==> src/rtl/game_pkg.sv <==
// Shared types and defaults for the game sequencer and its timing helpers.
package game_pkg;

  typedef enum logic [2:0] {
    S_INIT   = 3'd0,
    S_WAIT   = 3'd1,
    S_IDLE   = 3'd2,
    S_ATTACK = 3'd3,
    S_MOVE   = 3'd4,
    S_DRAW   = 3'd5
  } state_e;

  typedef enum logic [1:0] {
    DIR_UP    = 2'd0,
    DIR_DOWN  = 2'd1,
    DIR_LEFT  = 2'd2,
    DIR_RIGHT = 2'd3
  } dir_e;

  localparam int unsigned FRAME_DIV_DEFAULT = 833333;
  localparam int unsigned TIMEOUT_DEFAULT   = 1048576;
  localparam int unsigned CNT_W_DEFAULT     = 20;

endpackage

==> src/rtl/game_control_frame_ticker.sv <==
// Free-running divider: counts 0..DIV-1 and flags the last count as a one-cycle tick.
module frame_ticker
  import game_pkg::*;
#(
  parameter int unsigned DIV   = FRAME_DIV_DEFAULT,
  parameter int unsigned CNT_W = CNT_W_DEFAULT
) (
  input  logic clock,
  input  logic reset,
  output logic tick_o
);

  localparam logic [CNT_W-1:0] LAST = CNT_W'(DIV - 1);

  logic [CNT_W-1:0] cnt_q, cnt_d;

  assign tick_o = (cnt_q == LAST);
  assign cnt_d  = tick_o ? '0 : cnt_q + 1'b1;

  always_ff @(posedge clock) begin
    if (reset) cnt_q <= '0;
    else       cnt_q <= cnt_d;
  end

endmodule

==> src/rtl/game_control.sv <==
// Game sequencer: one command at a time, frame-paced key sampling, watchdog and overrun status.
module game_control
  import game_pkg::*;
#(
  parameter int unsigned FRAME_DIV = FRAME_DIV_DEFAULT,
  parameter int unsigned TIMEOUT   = TIMEOUT_DEFAULT,
  parameter int unsigned CNT_W     = CNT_W_DEFAULT
) (
  input  logic       clock,
  input  logic       reset,
  input  logic       key_attack,
  input  logic       key_up,
  input  logic       key_down,
  input  logic       key_left,
  input  logic       key_right,
  input  logic       init_done,
  input  logic       idle_done,
  input  logic       attack_done,
  input  logic       move_done,
  input  logic       draw_done,
  output logic       init,
  output logic       idle,
  output logic       attack,
  output logic       up,
  output logic       down,
  output logic       left,
  output logic       right,
  output logic       draw,
  output logic [2:0] state_dbg,
  output logic       frame_overrun,
  output logic       wdg_error
);

  localparam logic [CNT_W-1:0] WDG_LAST = CNT_W'(TIMEOUT - 1);

  state_e           state_q, state_d;
  dir_e             move_dir_q, move_dir_d;
  logic             pending_q, pending_d;
  logic             overrun_q, overrun_d;
  logic             wdg_err_q, wdg_err_d;
  logic [CNT_W-1:0] wdg_cnt_q, wdg_cnt_d;
  logic             tick;
  logic             decide;
  logic             done_match;
  logic             timeout;

  frame_ticker #(
    .DIV   (FRAME_DIV),
    .CNT_W (CNT_W)
  ) u_frame_ticker (
    .clock  (clock),
    .reset  (reset),
    .tick_o (tick)
  );

  always_comb begin
    state_d    = state_q;
    move_dir_d = move_dir_q;
    pending_d  = pending_q;
    overrun_d  = overrun_q;
    wdg_err_d  = wdg_err_q;
    decide     = 1'b0;
    done_match = 1'b0;

    case (state_q)
      S_INIT: begin
        done_match = init_done;
        if (init_done) state_d = S_DRAW;
      end
      S_WAIT: begin
        if (pending_q || tick) begin
          decide = 1'b1;
          if (key_attack) begin
            state_d = S_ATTACK;
          end else if (key_up) begin
            state_d    = S_MOVE;
            move_dir_d = DIR_UP;
          end else if (key_down) begin
            state_d    = S_MOVE;
            move_dir_d = DIR_DOWN;
          end else if (key_left) begin
            state_d    = S_MOVE;
            move_dir_d = DIR_LEFT;
          end else if (key_right) begin
            state_d    = S_MOVE;
            move_dir_d = DIR_RIGHT;
          end else begin
            state_d = S_IDLE;
          end
        end
      end
      S_IDLE: begin
        done_match = idle_done;
        if (idle_done) state_d = S_DRAW;
      end
      S_ATTACK: begin
        done_match = attack_done;
        if (attack_done) state_d = S_DRAW;
      end
      S_MOVE: begin
        done_match = move_done;
        if (move_done) state_d = S_DRAW;
      end
      S_DRAW: begin
        done_match = draw_done;
        if (draw_done) state_d = S_WAIT;
      end
      default: state_d = S_INIT;
    endcase

    // A done arriving on the timeout cycle still completes the command.
    timeout = (state_q != S_WAIT) && (wdg_cnt_q == WDG_LAST) && !done_match;
    if (timeout) begin
      state_d   = S_INIT;
      wdg_err_d = 1'b1;
    end

    if (timeout) begin
      pending_d = 1'b0;
    end else if (decide) begin
      pending_d = pending_q & tick;
    end else if (tick) begin
      if (pending_q) overrun_d = 1'b1;
      pending_d = 1'b1;
    end

    if (timeout || (state_d != state_q) || (state_q == S_WAIT)) wdg_cnt_d = '0;
    else                                                        wdg_cnt_d = wdg_cnt_q + 1'b1;
  end

  always_ff @(posedge clock) begin
    if (reset) begin
      state_q    <= S_INIT;
      move_dir_q <= DIR_UP;
      pending_q  <= 1'b0;
      overrun_q  <= 1'b0;
      wdg_err_q  <= 1'b0;
      wdg_cnt_q  <= '0;
    end else begin
      state_q    <= state_d;
      move_dir_q <= move_dir_d;
      pending_q  <= pending_d;
      overrun_q  <= overrun_d;
      wdg_err_q  <= wdg_err_d;
      wdg_cnt_q  <= wdg_cnt_d;
    end
  end

  always_comb begin
    init   = 1'b0;
    idle   = 1'b0;
    attack = 1'b0;
    up     = 1'b0;
    down   = 1'b0;
    left   = 1'b0;
    right  = 1'b0;
    draw   = 1'b0;
    case (state_q)
      S_INIT:   init   = 1'b1;
      S_IDLE:   idle   = 1'b1;
      S_ATTACK: attack = 1'b1;
      S_DRAW:   draw   = 1'b1;
      S_MOVE: begin
        case (move_dir_q)
          DIR_UP:    up    = 1'b1;
          DIR_DOWN:  down  = 1'b1;
          DIR_LEFT:  left  = 1'b1;
          DIR_RIGHT: right = 1'b1;
          default:   up    = 1'b0;
        endcase
      end
      default: init = 1'b0;
    endcase
  end

  assign state_dbg     = state_q;
  assign frame_overrun = overrun_q;
  assign wdg_error     = wdg_err_q;

endmodule

==> config.mk <==
export PLATFORM = asap7
export DESIGN_NAME = game_control
export DESIGN_NICKNAME = d
export VERILOG_FILES = /design/src/rtl/game_pkg.sv /design/src/rtl/game_control_frame_ticker.sv /design/src/rtl/game_control.sv
export SDC_FILE = /design/constraint.sdc
export NUM_CORES = 1
export LEC_CHECK = 0
export BUFFER_PORTS_ARGS = -buffer_cell BUFx2_ASAP7_75t_R
export CORE_MARGIN = 1
export CORE_UTILIZATION = 40
export CORNER = BC
export DETAILED_ROUTE_END_ITERATION = 10
export GPL_ROUTABILITY_DRIVEN = 1
export PLACE_DENSITY = 0.6
export SYNTH_ARGS = -nofsm -noshare
export SYNTH_HDL_FRONTEND = slang
export SYNTH_SLANG_ARGS = --single-unit
==> constraint.sdc <==
# times in ps, capacitances in fF
create_clock -name clock -period 460 [get_ports clock]
set_input_delay 46 -clock clock [delete_from_list [all_inputs] [get_ports clock]]
set_output_delay 46 -clock clock [all_outputs]
set_load 5 [all_outputs]
==> metrics.cfg <==
[clock_tree]
tritoncts_clock_tree=built
clockBufferDepth=2
cts_setup_buffers=0
clk_pin_slew_worst_paths_ps=36
holdBufCountCts=0
clock_latency_ps=44
tritoncts.num_buffers=5
root_buffer=BUFx2
cts-htree-levels=2
numClockSinks=48
post_cts.resized_instances=0

[yosys]
post_synth_num_cell_types=32
synthesis.area_um2=34.63
yosysMostFrequentCell=DFFHQNx1
synth.top_cells.by_count=48 x DFFHQNx1, 26 x AND3x1, 19 x OR3x1
post_synth.cell_area_avg_um2=0.1358
mappedNetlistNets=267
synthTopCellsByArea=DFFHQNx1 40%, AND3x1 6.6%, XOR2x2 5.6%, OAI21x1 5.4%, OR3x1 4.8%
synth_seq_area_share_pct=40.42
postSynthCellCount=255
yosys_warnings=1
synthArstFlopShare_pct=0
ys_seq_elements=48
yosysTopAreaCellShare_pct=40.42
ys_dominant_reg_cell=DFFHQNx1
yosys.area.top_type=DFFHQNx1

[critical_path]
timing_worst_setup_path_type=reg2reg
worst_ep_arrival_time_ps=319
cp-start-kind=flop
timing.critical_path.required_ps=503
timing.critical_path.to_type=flop
critical_path_peak_fanout=20
worst-r2r-cell-count=6

[timing]
relSlewSlack_pct=77.19
final-hold-violation-count=0
final-max-slew-violation-count=0
finalCriticalPeriod_ps=275.8
clock_skew_ps=5.257
rsz0062_at_grt=no
layout_worst_path_cycle_share_pct=59.95
clock.fmax_mhz=3626
setup_viol_count_final=0
timing.final.ws_setup_ps=184.2
worst_pin_slew_ps=72.99
finalSetupTns_ps=0

[routing]
wl_m4_um=34
drt_m2_wl_um=249
firstDrtPassIters=3
ant_nets=0
route.detailed.drc=0
detail_route.vias_per_cell=6.595
m3_wirelength_um=261
detail_route.iter0.violations=67
route.detailed.wl_per_inst_um=1.616
via_count_of_the_routed_design=2282
route.final.wire_length_um=559

[power]
clock_power_share_pct=26.4
seqPwrFrac_pct=58.0
power.ir.vdd_worst_mv=1.888
p_comb_share_pct=15.6
cellLeakagePower_nw=23.20
power.density_cell_area_nw_per_um2=7595
internal-power_mw=0.2018
power.switching_fraction_pct=30.36
net-switching-power_mw=0.08799
p_total_mw=0.2898

[worst_hold_path]
min_path_cells=2
hp-class=in2reg

[cells_and_area]
layout_overhead_on_the_synthesized_area_pct=10.19
final_layout_size_suffix_gt1_share_pct=36.69
nets=289
finish.cell_count_without_fillers=346
fillers=445
num_antenna_cells=0

[placement]
io_buffer_count=24
rd_place_congestion=0.5369
dp_hpwl_um=416.5
placement.setup.worst_slack_ps=186.1
post_place_cells=338

[job]
max_cap_violations=0

[global_route]
track_usage_pct=5.669
first_global_vias=2183
grt_remaining_overflow=0
grt_max_degree=21
global_route_wire_length_before_repair_um=947

[floorplan]
floorplan.rows=34
dieHeight_um=11.30
num_io_pins=25
die_area_um2=127.8
starting_utilization_of_the_core_area_pct=40.85
floorplan.core_area_um2=84.77
fp.dieW_um=11.30

[outcome]
status=finished clean

[through the flow]
step / utilization (%) / hold slack, ps / area, um2
global placement: 44.26 / 37.90 / 37.51
finish: 45.01 / 7.206 / 38.16
detailed placement: 44.26 / 37.66 / 37.51
global route: 45.01 / 3.982 / 38.16
CTS: 45.01 / 5.474 / 38.16
floorplan: - / 34.96 / 34.63
[cell type report]
| class | count | area [um2] | area share, % |
|---|---|---|---|
| Inverter | 17 | 0.7436 | 1.949 |
| Clock buffer | 5 | 0.3645 | 0.9553 |
| Clock inverter | 3 | 0.2770 | 0.7260 |
| Multi-Input combinational cell | 181 | 19.04 | 49.90 |
| Timing Repair Buffer | 24 | 1.750 | 4.585 |
| Sequential cell | 48 | 14.00 | 36.68 |
| Tap cell | 68 | 1.983 | 5.197 |
[registers in the layout, summed over array words and instances (netlist names)]
register and count:
frame_overrun 1, pending_q 1, state_dbg 3, wdg_cnt_q 20, move_dir_q 2, u_frame_ticker.cnt_q 20
wdg_error 1
[layer usage]
metal	track usage [%]	part of all wire, %	up-vias
M4	1.735	6.1	15
M7	0	0	-
M2	13.34	45	1231
M5	1.799	2.5	0
M3	10.90	47	77
M6	0	0	0
M1	-	-	959
[placed cells by master, fill, tap and decap left out, types with 6 or more instances in the layout]
master    count
AND2x2       10
AND3x1       26
AND3x2       10
AND4x1        7
AND4x2       12
AO21x1        6
BUFx2        29
DFFHQNx1     48
INVx1        17
NAND2x1      17
OA211x2       6
OAI21x1      16
OR2x2         7
OR3x1        19
OR4x1         8
XOR2x2       12
[critical path, stage by stage, from the launching register on]
cell	delay (ps)
DFFHQNx1	72
INVx1	40
OA211x2	42
OR3x1	21
OR4x2	35
AO21x2	39
AND4x2	23
[power groups by stage]
stage	logic, mW	registers, mW	clock network [mW]
after floorplan	0.0427	0.171	0
after global placement	0.0452	0.174	0
after detailed placement	0.0452	0.174	0
after CTS	0.0453	0.168	0.0788
after global routing	0.0471	0.169	0.0831
final	0.0452	0.168	0.0766
[worst paths after layout]
kind,from,to,slack [ps]
worst max register to register,state_dbg[0]$_SDFF_PP0_,wdg_cnt_q[7]$_SDFF_PP0_,184
worst min register to register,wdg_error$_SDFFE_PP0P_,wdg_error$_SDFFE_PP0P_,39
worst max-delay path,state_dbg[0]$_SDFF_PP0_,wdg_cnt_q[7]$_SDFF_PP0_,184
worst min-delay path,reset,wdg_error$_SDFFE_PP0P_,7
[cells by family (layout without fill, tap and decap cells)]
logic type,Yosys count,count (layout),synth area share (%)
AOI/OAI and AO/OA,39,39,12.93
xor gates and xnor gates,13,13,6.063
adders and majority gates,1,1,0.3789
buffers and inverters,26,49,4.589
DFF,48,48,40.42
and+or+nand+nor,128,128,35.62
No activity file was read; power rests on OpenSTA's default activity.
